==> config.mk <==
export PLATFORM = ihp-sg13g2
export DESIGN_NAME = tmr0_peripheral
export DESIGN_NICKNAME = d
export VERILOG_FILES = /design/src/rtl/tmr0_peripheral.sv
export SDC_FILE = /design/constraint.sdc
export NUM_CORES = 1
export LEC_CHECK = 0
export BUFFER_PORTS_ARGS = -buffer_cell sg13g2_buf_1
export CAP_MARGIN = 5
export CELL_PAD_IN_SITES_DETAIL_PLACEMENT = 0
export CELL_PAD_IN_SITES_GLOBAL_PLACEMENT = 1
export CORE_UTILIZATION = 41
export CTS_BUF_LIST = sg13g2_buf_8
export DETAILED_ROUTE_END_ITERATION = 10
export PLACE_DENSITY_LB_ADDON = 0.1
export SYNTH_ARGS = -nofsm -noshare
export SYNTH_HDL_FRONTEND = slang
export SYNTH_SLANG_ARGS = --single-unit
==> constraint.sdc <==
create_clock -name clk -period 1.3 [get_ports clk]
set_clock_uncertainty 0.2 [all_clocks]
set_input_delay 0.195 -clock clk [delete_from_list [all_inputs] [get_ports clk]]
set_output_delay 0.195 -clock clk [all_outputs]
set_load 0.005 [all_outputs]
==> src/rtl/tmr0_peripheral.sv <==
// tmr0_peripheral: Timer0 responder on the core's external peripheral bus.
// It holds TMR0 and OPTION_REG and serves reads and writes for both.
// It counts instruction cycles, or an optional external clock, through an
// 8-bit prescaler, and pulses t0if_set when TMR0 overflows.
// Optional feature macro: TMR0_EXT_CLOCK_EN adds the t0cki pin with a
// synchronizer and an edge detector. When the macro is undefined, T0CS=1
// selects a source that never fires.
module tmr0_peripheral #(
    parameter logic [7:0] TMR0_RESET   = 8'h00,
    parameter logic [7:0] OPTION_RESET = 8'hFF
) (
    input  logic       clk,
    input  logic       rst,
    input  logic [8:0] periph_addr,
    input  logic [7:0] periph_data_in,
    input  logic       periph_wr_en,
    output logic [7:0] periph_data_out,
    input  logic       tcy_tick,
`ifdef TMR0_EXT_CLOCK_EN
    input  logic       t0cki,
`endif
    output logic       t0if_set
);

    logic [7:0] tmr0_q, tmr0_d;
    logic [7:0] option_q, option_d;
    logic [7:0] psc_q, psc_d;
    logic [1:0] inh_q, inh_d;
    logic       t0if_q, t0if_d;

    logic       tmr0_sel, option_sel;
    logic       tmr0_wr, option_wr;
    logic       ext_event, src_event;
    logic [7:0] psc_inc;
    logic [2:0] ps;
    logic       psc_edge;
    logic       inc, count_en;

    // Bit 8 selects the bank pair and is a don't-care for both registers.
    assign tmr0_sel   = (periph_addr ==? 9'b?_0000_0001);
    assign option_sel = (periph_addr ==? 9'b?_1000_0001);
    assign tmr0_wr    = periph_wr_en & tmr0_sel;
    assign option_wr  = periph_wr_en & option_sel;

`ifdef TMR0_EXT_CLOCK_EN
    logic sync1_q, sync2_q, edge_q;

    // Two-flop synchronizer for t0cki, followed by one flop that holds
    // the previous synchronized level for edge detection.
    always_ff @(posedge clk or posedge rst) begin
        if (rst) begin
            sync1_q <= 1'b0;
            sync2_q <= 1'b0;
            edge_q  <= 1'b0;
        end else begin
            sync1_q <= t0cki;
            sync2_q <= sync1_q;
            edge_q  <= sync2_q;
        end
    end

    // T0SE=1 selects the falling edge; T0SE=0 selects the rising edge.
    assign ext_event = option_q[4] ? (edge_q & ~sync2_q) : (~edge_q & sync2_q);
`else
    assign ext_event = 1'b0;
`endif

    assign src_event = option_q[5] ? ext_event : tcy_tick;
    assign psc_inc   = psc_q + 8'd1;
    assign ps        = option_q[2:0];
    // The selected prescaler bit falling from 1 to 0 gives a 2^(PS+1) ratio.
    assign psc_edge  = psc_q[ps] & ~psc_inc[ps];

    // Next-state logic. A TMR0 write has priority over a same-edge increment.
    always_comb begin
        psc_d    = psc_q;
        inh_d    = inh_q;
        tmr0_d   = tmr0_q;
        t0if_d   = 1'b0;
        option_d = option_q;
        inc      = 1'b0;

        if (src_event) begin
            if (option_q[3]) begin
                inc = 1'b1;
            end else begin
                psc_d = psc_inc;
                inc   = psc_edge;
            end
        end

        if (tcy_tick && (inh_q != 2'd0)) begin
            inh_d = inh_q - 2'd1;
        end

        count_en = inc && (inh_q == 2'd0);

        if (tmr0_wr) begin
            tmr0_d = periph_data_in;
            psc_d  = 8'd0;
            inh_d  = 2'd2;
        end else if (count_en) begin
            tmr0_d = tmr0_q + 8'd1;
            t0if_d = (tmr0_q == 8'hFF);
        end

        if (option_wr) begin
            option_d = periph_data_in;
        end
    end

    // State registers. Reset drops any partial prescale count.
    always_ff @(posedge clk or posedge rst) begin
        if (rst) begin
            tmr0_q   <= TMR0_RESET;
            option_q <= OPTION_RESET;
            psc_q    <= 8'd0;
            inh_q    <= 2'd0;
            t0if_q   <= 1'b0;
        end else begin
            tmr0_q   <= tmr0_d;
            option_q <= option_d;
            psc_q    <= psc_d;
            inh_q    <= inh_d;
            t0if_q   <= t0if_d;
        end
    end

    // Read mux: combinational, with no side effects; unmapped addresses read as zero.
    always_comb begin
        periph_data_out = 8'h00;
        if (tmr0_sel) begin
            periph_data_out = tmr0_q;
        end else if (option_sel) begin
            periph_data_out = option_q;
        end
    end

    assign t0if_set = t0if_q;

endmodule

==> results of run 1 <==
## flip-flops by register name, indices dropped and copies added (netlist names)
name / cells
t0if_set: 1
option_q: 8
tmr0_q: 8
psc_q: 8
inh_q: 2
## critical path, cell delays in order
cell and delay, ps:
buf_16 60, nor4_2 150, and4_2 260, buf_8 100, nand2_2 50, o21ai_1 60, buf_2 110
## Yosys cell counts, types with 5 or more instances
cell       n  area (um2)
nand3_1   15         136
a21oi_1   23         209
nand4_1   10         109
o21ai_1   20         181
nor2_1    22         160
nand2_1   20         145
and4_1     5        72.6
dfrbpq_1  27        1320
xor2_1     5        72.6
buf_2      5        45.4
inv_1     10        54.4
or4_1      5        72.6
## cell type report
cell class / instances / area, um2
clock buffer: 5 / 118
clock inverter: 1 / 5.44
fill: 408 / 3200
inverter: 10 / 54.4
multi-input combinational: 147 / 1470
sequential: 27 / 1330
timing repair buffer: 81 / 813
## cell families after synthesis
group	Yosys count	share of synthesized area
simple gates	93	0.295
compound gates	46	0.147
flops	27	0.451
buf+inv	21	0.0680
xor+xnor	8	0.0396
## path summary, 6_finish.rpt
check,from,endpoint,slack (ps)
hold / removal,periph_data_in[6],option_q[6]$_DFFE_PP1P_,6
min in group asynchronous,rst,option_q[1]$_DFFE_PP1P_,190
setup reg to reg,option_q[2]$_DFFE_PP1P_,tmr0_q[4]$_DFFE_PP0P_,-10
max in group asynchronous,rst,tmr0_q[2]$_DFFE_PP0P_,490
hold reg to reg,option_q[4]$_DFFE_PP1P_,option_q[4]$_DFFE_PP1P_,110
setup / recovery,periph_addr[5],periph_data_out[0],-70
## per-stage QoR
| stage | total power, W | hold WS (ps) | cell area [um2] |
|---|---|---|---|
| 2_1_floorplan | 0.00145 | 67.1 | 2930 |
| 3_3_place_gp | 0.00155 | 95.5 | 3350 |
| 3_5_place_dp | 0.00156 | 100 | 3350 |
| 4_1_cts | 0.00207 | 1.79 | 3610 |
| 5_1_grt | 0.00217 | 7.72 | 3790 |
| 6_report | 0.00208 | 5.77 | 3790 |
## routing by layer
| metal | GRT usage | routed length (um) | vias to the layer above |
|---|---|---|---|
| Metal5 | 0 | 0 | - |
| Metal4 | 0 | 170 | 0 |
| Metal3 | 0.0965 | 2730 | 46 |
| Metal2 | 0.164 | 3520 | 760 |
| Metal1 | - | - | 861 |
## timing repair
action                                  4_1_cts  5_1_grt
cloned                                        0        0
setup buffers                                 4        4
endpoints found under the setup margin       17       35
pin swaps                                     7       14
hold endpoints to repair                      2        0
gates resized for setup                      15       24
hold buffers                                  2        0
## power by group through the flow
stage          clock, W  combinational (W)  sequential (W)
6_report       0.000490           0.000319         0.00127
5_1_grt        0.000536           0.000359         0.00128
4_1_cts        0.000503           0.000296         0.00127
3_5_place_dp          0           0.000288         0.00127
3_3_place_gp          0           0.000281         0.00127
2_1_floorplan         0           0.000183         0.00127
==> flow_summary_export.csv, run 1 <==
group,metric,value,unit
global_route,grt_pass1_wl,10300,um
sta,fmax,730,MHz
cells_and_area,antennaDiodeCount,0,
logic_synthesis,ys_ff_latch,27,
logic_synthesis,synthFlopType,"dfrbpq_1",
sta,fin_crit,1370,ps
sta,rsz0062_at_grt,"yes",
pwr,powerDensity,548,nW/um2
cells_and_area,final_cells,271,
floorplan,die_area,14300,um2
detailed_routing,wl_per_cell,23.7,um
floorplan,row_count,22,
floorplan,core,6990,um2
logic_synthesis,netlist_area,2930,um2
pwr,pwr-share-clk,0.236,
floorplan,ios,30,
clock_tree,cts_tree,"done",
place,post-place-ws,-180,ps
pwr,power.switching,0.000424,W
clock_tree,htreeDepth,2,
global_route,grt_pass1_vias,1651,
pwr,power_switching_share,0.204,
clock_tree,clkLatencyLatePin,140,ps
clock_tree,clkSinkCount,27,
hold_path,hold_class,"input port to flop",
sta,maxSlewViolCount,0,
place,dpl.cell_count,255,
sta,setup_violations,11,
logic_synthesis,synth_cells,195,
critical_path,critPathMaxFanout,6,
pwr,leakage,219,nW
cells_and_area,post-route-util,0.543,
critical_path,critical_path_required,900,ps
critical_path,arrival,980,ps
floorplan,tap_cells,0,
global_route,grt_max_degree,9,
place,gp_congestion,0.460,
clock_tree,cts_buffer_depth,2,
sta,finalCritPeriodShare,1.05,
outcome,violations,"setup timing",
global_route,track_usage,0.0631,
cells_and_area,nNetsFinal,293,
sta,slew_headroom,0.928,
place,dpl.hpwl,4960,um
floorplan,die_y,120,um
detailed_routing,drc,0,
detailed_routing,drt_iter0_drc,146,
logic_synthesis,syn_area_per_cell,15.0,um2
logic_synthesis,synthesis.nets,216,
cells_and_area,drive_gt1_frac,0.181,
pwr,power.internal,0.00165,W
hold_path,hold_depth,2,
pwr,ir_drop,0.00509,V
sta,tns,-457,ps
place,numPortBuffers,28,
detailed_routing,dr.pass1.iters,4,
cells_and_area,final_common_cell,"buf_1",
clock_tree,cts-root-buf,"buf_8",
sta,drv_fanout,0,
clock_tree,numCtsBuffers,5,
floorplan,start_util,0.420,
pwr,p_comb_frac,0.154,
detailed_routing,routed_via_density,6.15,
detailed_routing,wl,6420,um
cells_and_area,syn_to_final_growth,29.2,%
detailed_routing,final_antenna_net_count,0,
global_route,antenna_found_initial,0,
run,maxCapViolCount,0,
floorplan,die_x,120,um
critical_path,crit_type,"input port to output port",
detailed_routing,vias,1667,
critical_path,r2r_cells,7,
logic_synthesis,ys_types,27,
global_route,grt_remaining_overflow,0,
sta,hold_viol,0,
sta,tightest_slew,180,ps
clock_tree,clk_pin_slew,30,ps
critical_path,cp-start-kind,"input port",
cells_and_area,final_cell_mix,"buf_1 (56), a21oi_1 (23), dfrbpq_1 (23)",
sta,fin_ws,-70.6,ps
critical_path,endpoint_kind,"output port",
logic_synthesis,seq_area_frac_synth,0.451,
logic_synthesis,yosysWarnings,1,
pwr,seq_power_share,0.611,
outcome,status,"complete, but fails checks",
No activity file was read; power rests on OpenSTA's default activity.
==> run 2, diff against run 1 <==
--- a/config.mk
+++ b/config.mk
@@ -5,7 +5,7 @@
 export SDC_FILE = /design/constraint.sdc
 export NUM_CORES = 1
 export LEC_CHECK = 0
-export BUFFER_PORTS_ARGS = -buffer_cell sg13g2_buf_1
+export BUFFER_PORTS_ARGS = -buffer_cell sg13g2_buf_2
 export CAP_MARGIN = 5
 export CELL_PAD_IN_SITES_DETAIL_PLACEMENT = 0
 export CELL_PAD_IN_SITES_GLOBAL_PLACEMENT = 1
==> flow_summary_export.csv, run 2 (synthesis results as in run 1) <==
group,metric,value,unit
outcome,status,"complete, but fails checks",
outcome,violations,"setup timing",
detailed_routing,wl_per_cell,24.0,um
floorplan,die_area,14300,um2
place,placed_area,3400,um2
global_route,use_metal2,0.172,
pwr,power_switching_share,0.203,
critical_path,crit_path_end,"periph_data_out[2]",
sta,fin_crit,1380,ps
sta,slew_headroom,0.911,
critical_path,cp-start-kind,"input port",
critical_path,cp_num_buf_inv,3,
pwr,seq_power_share,0.609,
place,dpl.hpwl,4990,um
detailed_routing,vias,1661,
critical_path,r2r_setup_slack,30,ps
sta,rsz0062_at_grt,"yes",
critical_path,arrival,990,ps
critical_path,cp.depth,7,
global_route,top_usage_layer,"Metal2",
detailed_routing,wl,6430,um
critical_path,crit_chain,"buf_16 -> nor4_2 -> and4_2 -> buf_8 -> nand2_2 -> o21ai_1 -> buf_2",
pwr,powerDensity,543,nW/um2
place,gp_congestion,0.461,
clock_tree,clkLatencyLatePin,150,ps
clock_tree,htreeDepth,2,
global_route,grt_pass1_wl,10300,um
hold_path,hold_class,"input port to flop",
pwr,power.internal,0.00166,W
sta,tns,-565,ps
critical_path,crit_start,"periph_addr[1]",
pwr,power,0.00208,W
cells_and_area,final_common_cell,"buf_2",
sta,finalCritPeriodShare,1.07,
detailed_routing,dr.pass1.iters,4,
critical_path,crit_family,"simple AND/OR/NAND/NOR gates",
floorplan,row_count,22,
critical_path,r2r-start,"option_q[1]$_DFFE_PP1P_",
critical_path,critPathMaxFanout,7,
cells_and_area,final_cell_area,3830,um2
place,numPortBuffers,28,
critical_path,critical_path_required,900,ps
detailed_routing,routed_via_density,6.20,
cells_and_area,nFillCells,418,
sta,fin_ws,-84.9,ps
global_route,grt_max_degree,9,
cells_and_area,drive_gt1_frac,0.269,
critical_path,endpoint_kind,"output port",
clock_tree,cts_tree,"done",
pwr,leakage,218,nW
detailed_routing,final_antenna_net_count,0,
clock_tree,numCtsBuffers,5,
sta,hold_viol,0,
clock_tree,cts_buffer_depth,2,
floorplan,die_x,120,um
detailed_routing,drc,0,
global_route,grt_remaining_overflow,0,
global_route,grt_use_metal3,0.0953,
cells_and_area,antennaDiodeCount,0,
pwr,power.switching,0.000422,W
floorplan,start_util,0.420,
critical_path,cpPeakStageDelay,260,ps
critical_path,r2r_cells,6,
global_route,track_usage,0.0644,
run,maxCapViolCount,0,
critical_path,worst_path_max_delay_cell,"and4_2",
clock_tree,clk_pin_slew,30,ps
clock_tree,cts-root-buf,"buf_8",
pwr,ir_drop,0.00568,V
cells_and_area,nNetsFinal,290,
pwr,p_comb_frac,0.157,
critical_path,crit_type,"input port to output port",
floorplan,core,6990,um2
floorplan,die_y,120,um
detailed_routing,drt_iter0_drc,78,
pwr,pwr-share-clk,0.234,
sta,setup_violations,10,
sta,tightest_slew,224,ps
sta,drv_fanout,0,
sta,fmax,722,MHz
clock_tree,clkSinkCount,27,
cells_and_area,syn_to_final_growth,30.6,%
floorplan,ios,30,
floorplan,tap_cells,0,
cells_and_area,top_regs,"option_q: 8 flops, psc_q: 8 flops, tmr0_q: 8 flops",
global_route,use_metal4,0,
global_route,antenna_found_initial,0,
sta,maxSlewViolCount,0,
critical_path,r2r-end,"tmr0_q[4]$_DFFE_PP0P_",
cells_and_area,final_cell_mix,"buf_2 (37), buf_1 (25), dfrbpq_1 (24)",
global_route,grt_pass1_vias,1695,
-- run 2: worst register-to-register path, delay by kind of cell, from the launching register on --
family	cells	stage delay, ps
compound gates	2	260
buf+inv	1	160
flops	1	210
simple gates	3	310
-- run 2: per-stage QoR --
step / utilization / setup WS [ps] / hold slack (ps) / cells
finish: 0.549 / -84.9 / 5.09 / 268
global route: 0.549 / -152 / 5.43 / 268
CTS: 0.542 / -80.8 / 3.37 / 266
detailed placement: 0.487 / -138 / 106 / 251
global placement: 0.487 / -112 / 95.6 / 251
floorplan: - / 3.83 / 67.1 / 195
-- run 2: worst min-delay path by stage --
| stage | startpoint | to | slack (ps) | cells after the start |
|---|---|---|---|---|
| floorplan | periph_data_in[4] | option_q[4]$_DFFE_PP1P_ | 70 | 1 |
| global placement | option_q[6]$_DFFE_PP1P_ | option_q[6]$_DFFE_PP1P_ | 100 | 2 |
| detailed placement | option_q[7]$_DFFE_PP1P_ | option_q[7]$_DFFE_PP1P_ | 110 | 2 |
| CTS | periph_data_in[5] | option_q[5]$_DFFE_PP1P_ | 3 | 2 |
| global route | periph_data_in[7] | option_q[7]$_DFFE_PP1P_ | 5 | 2 |
| finish | periph_data_in[5] | option_q[5]$_DFFE_PP1P_ | 5 | 2 |
-- run 2: layout make-up --
type / count / area (um2) / area share
Clock buffer: 5 / 118 / 0.0308
Clock inverter: 1 / 5.44 / 0.00142
Inverter: 10 / 54.4 / 0.0142
Multi-Input combinational cell: 147 / 1470 / 0.384
Sequential cell: 27 / 1330 / 0.347
Timing Repair Buffer: 78 / 855 / 0.223
-- run 2: power groups by stage --
stage	clock network [W]	registers, W	logic, W
after floorplan	0	0.00127	0.000183
after detailed placement	0	0.00127	0.000293
after global placement	0	0.00127	0.000283
after CTS	0.000493	0.00127	0.000315
final	0.000487	0.00127	0.000326
after global routing	0.000527	0.00128	0.000361
-- run 2: per-layer routing --
| metal | part of all wire | routed length [um] | vias to the layer above |
|---|---|---|---|
| Metal1 | - | - | 858 |
| Metal2 | 0.56 | 3580 | 766 |
| Metal3 | 0.42 | 2700 | 37 |
| Metal4 | 0.023 | 149 | 0 |
| Metal5 | 0 | 0 | - |
-- run 2: what timing repair did --
item | in CTS | in global routing
hold buffers | 6 | 0
endpoints found under the setup margin | 15 | 27
pin swaps | 7 | 6
setup buffers | 4 | 2
resized for setup | 17 | 12
endpoints found under the hold margin | 6 | 0
==> run 3, diff against run 2 <==
--- a/config.mk
+++ b/config.mk
@@ -12,6 +12,7 @@
 export CORE_UTILIZATION = 41
 export CTS_BUF_LIST = sg13g2_buf_8
 export DETAILED_ROUTE_END_ITERATION = 10
+export MAX_ROUTING_LAYER = Metal4
 export PLACE_DENSITY_LB_ADDON = 0.1
 export SYNTH_ARGS = -nofsm -noshare
 export SYNTH_HDL_FRONTEND = slang
==> flow_summary_export.csv, run 3 (synthesis results as in run 1) <==
group,metric,value,unit
sta,hold_viol,0,
critical_path,cpPeakStageDelay,270,ps
sta,fmax,721,MHz
clock_tree,htreeDepth,2,
place,numPortBuffers,28,
detailed_routing,wl,6430,um
floorplan,core,6990,um2
detailed_routing,wl_per_cell,24.1,um
critical_path,crit_chain,"buf_16 -> nor4_2 -> and4_2 -> buf_8 -> nand2_2 -> o21ai_1 -> buf_2",
critical_path,worst_path_max_delay_cell,"and4_2",
clock_tree,cts_tree,"done",
critical_path,arrival,990,ps
clock_tree,clkSinkCount,27,
floorplan,ios,30,
cells_and_area,final_cells,267,
sta,tns,-575,ps
detailed_routing,vias,1629,
sta,fin_crit,1390,ps
cells_and_area,nFillCells,417,
sta,maxSlewViolCount,0,
sta,fin_ws,-87.1,ps
cells_and_area,syn_to_final_growth,30.2,%
cells_and_area,antennaDiodeCount,0,
detailed_routing,dr.pass1.iters,4,
run,maxCapViolCount,0,
pwr,ir_drop,0.00571,V
place,dpl.hpwl,4990,um
critical_path,crit_path_end,"periph_data_out[2]",
critical_path,r2r_cells,6,
detailed_routing,routed_via_density,6.10,
critical_path,cp-start-kind,"input port",
clock_tree,clkLatencyLatePin,150,ps
floorplan,die_y,120,um
global_route,grt_max_degree,9,
sta,finalCritPeriodShare,1.07,
clock_tree,numCtsBuffers,5,
pwr,power,0.00208,W
floorplan,die_x,120,um
cells_and_area,drive_gt1_frac,0.262,
detailed_routing,drc,0,
clock_tree,cts_buffer_depth,2,
floorplan,row_count,22,
hold_path,hold_class,"input port to flop",
hold_path,hold_depth,2,
sta,setup_violations,11,
pwr,leakage,219,nW
floorplan,tap_cells,0,
critical_path,crit_start,"periph_addr[1]",
critical_path,r2r-end,"tmr0_q[4]$_DFFE_PP0P_",
sta,rsz0062_at_grt,"yes",
place,gp_congestion,0.570,
sta,drv_fanout,0,
global_route,grt_pass1_vias,1691,
critical_path,critical_path_required,900,ps
clock_tree,clk_pin_slew,30,ps
cells_and_area,top_regs,"option_q: 8 flops, psc_q: 8 flops, tmr0_q: 8 flops",
critical_path,crit_type,"input port to output port",
cells_and_area,nNetsFinal,289,
critical_path,r2r-start,"psc_q[0]$_DFFE_PP0P_",
place,dpl.cell_count,251,
global_route,grt_remaining_overflow,0,
pwr,powerDensity,545,nW/um2
sta,tightest_slew,223,ps
floorplan,start_util,0.420,
cells_and_area,final_common_cell,"buf_2",
critical_path,endpoint_kind,"output port",
cells_and_area,post-route-util,0.547,
critical_path,critPathMaxFanout,7,
critical_path,r2r_setup_slack,20,ps
global_route,antenna_found_initial,0,
global_route,grt_pass1_wl,10400,um
detailed_routing,drt_iter0_drc,55,
cells_and_area,final_cell_mix,"buf_2 (36), dfrbpq_1 (25), buf_1 (25)",
outcome,violations,"setup timing",
outcome,status,"complete, but fails checks",
clock_tree,cts-root-buf,"buf_8",
detailed_routing,final_antenna_net_count,0,
sta,slew_headroom,0.911,
global_route,track_usage,0.0895,
floorplan,die_area,14300,um2
==> run 3: cell types whose count changed in the layout (fill, tap and decap cells not counted) <==
| cell | change |
|---|---|
| buf_2 | -1 |
| dfrbpq_1 | +1 |
| dfrbpq_2 | -1 |
==> run 3: critical path, delay by kind of cell <==
family,cells,cell delay (ps)
compound gates,1,50
buf+inv,3,270
simple gates,3,480
==> run 3: how the worst min path moves through the flow <==
stage                                        from                 endpoint  slack, ps
final                           periph_data_in[5]  option_q[5]$_DFFE_PP1P_          5
after global routing            periph_data_in[7]  option_q[7]$_DFFE_PP1P_          5
after CTS                       periph_data_in[5]  option_q[5]$_DFFE_PP1P_          3
after detailed placement  option_q[7]$_DFFE_PP1P_  option_q[7]$_DFFE_PP1P_        110
after global placement    option_q[6]$_DFFE_PP1P_  option_q[6]$_DFFE_PP1P_        100
after floorplan                 periph_data_in[4]  option_q[4]$_DFFE_PP1P_         70
==> run 3: layer usage <==
| layer | vias up | global-route usage | wire (um) |
|---|---|---|---|
| Metal4 | 0 | 0 | 123 |
| Metal1 | 856 | - | - |
| Metal5 | - | - | 0 |
| Metal3 | 35 | 0.0950 | 2710 |
| Metal2 | 738 | 0.172 | 3600 |
==> run 3: cell type report <==
| cell class | count | area [um2] | share of cell area |
|---|---|---|---|
| clock inverter | 1 | 5.44 | 0.00142 |
| timing repair buffer | 77 | 846 | 0.221 |
| clock buffer | 5 | 118 | 0.0309 |
| multi-input combinational | 147 | 1470 | 0.385 |
| inverter | 10 | 54.4 | 0.0142 |
| sequential | 27 | 1330 | 0.347 |
==> run 3: metrics by stage <==
step / cell area [um2] / setup slack (ps) / hold WS, ps
after floorplan: 2930 / 3.83 / 67.1
after global placement: 3400 / -112 / 95.6
after detailed placement: 3400 / -138 / 106
after CTS: 3780 / -80.8 / 3.37
after global routing: 3820 / -152 / 5.43
final: 3820 / -87.1 / 5.08
==> run 3: repair_timing <==
action	4_1_cts	5_1_grt
hold endpoints to repair	6	0
setup buffers	4	1
hold buffers	6	0
pin swaps	7	5
setup endpoints to repair	15	27
resized for setup	17	11
==> run 3: power breakdown <==
part,switching (W),internal [W],total [W]
Clock,0.000200,0.000287,0.000487
Sequential,0.0000553,0.00121,0.00127
Combinational,0.000166,0.000160,0.000327
Total,0.000422,0.00166,0.00208
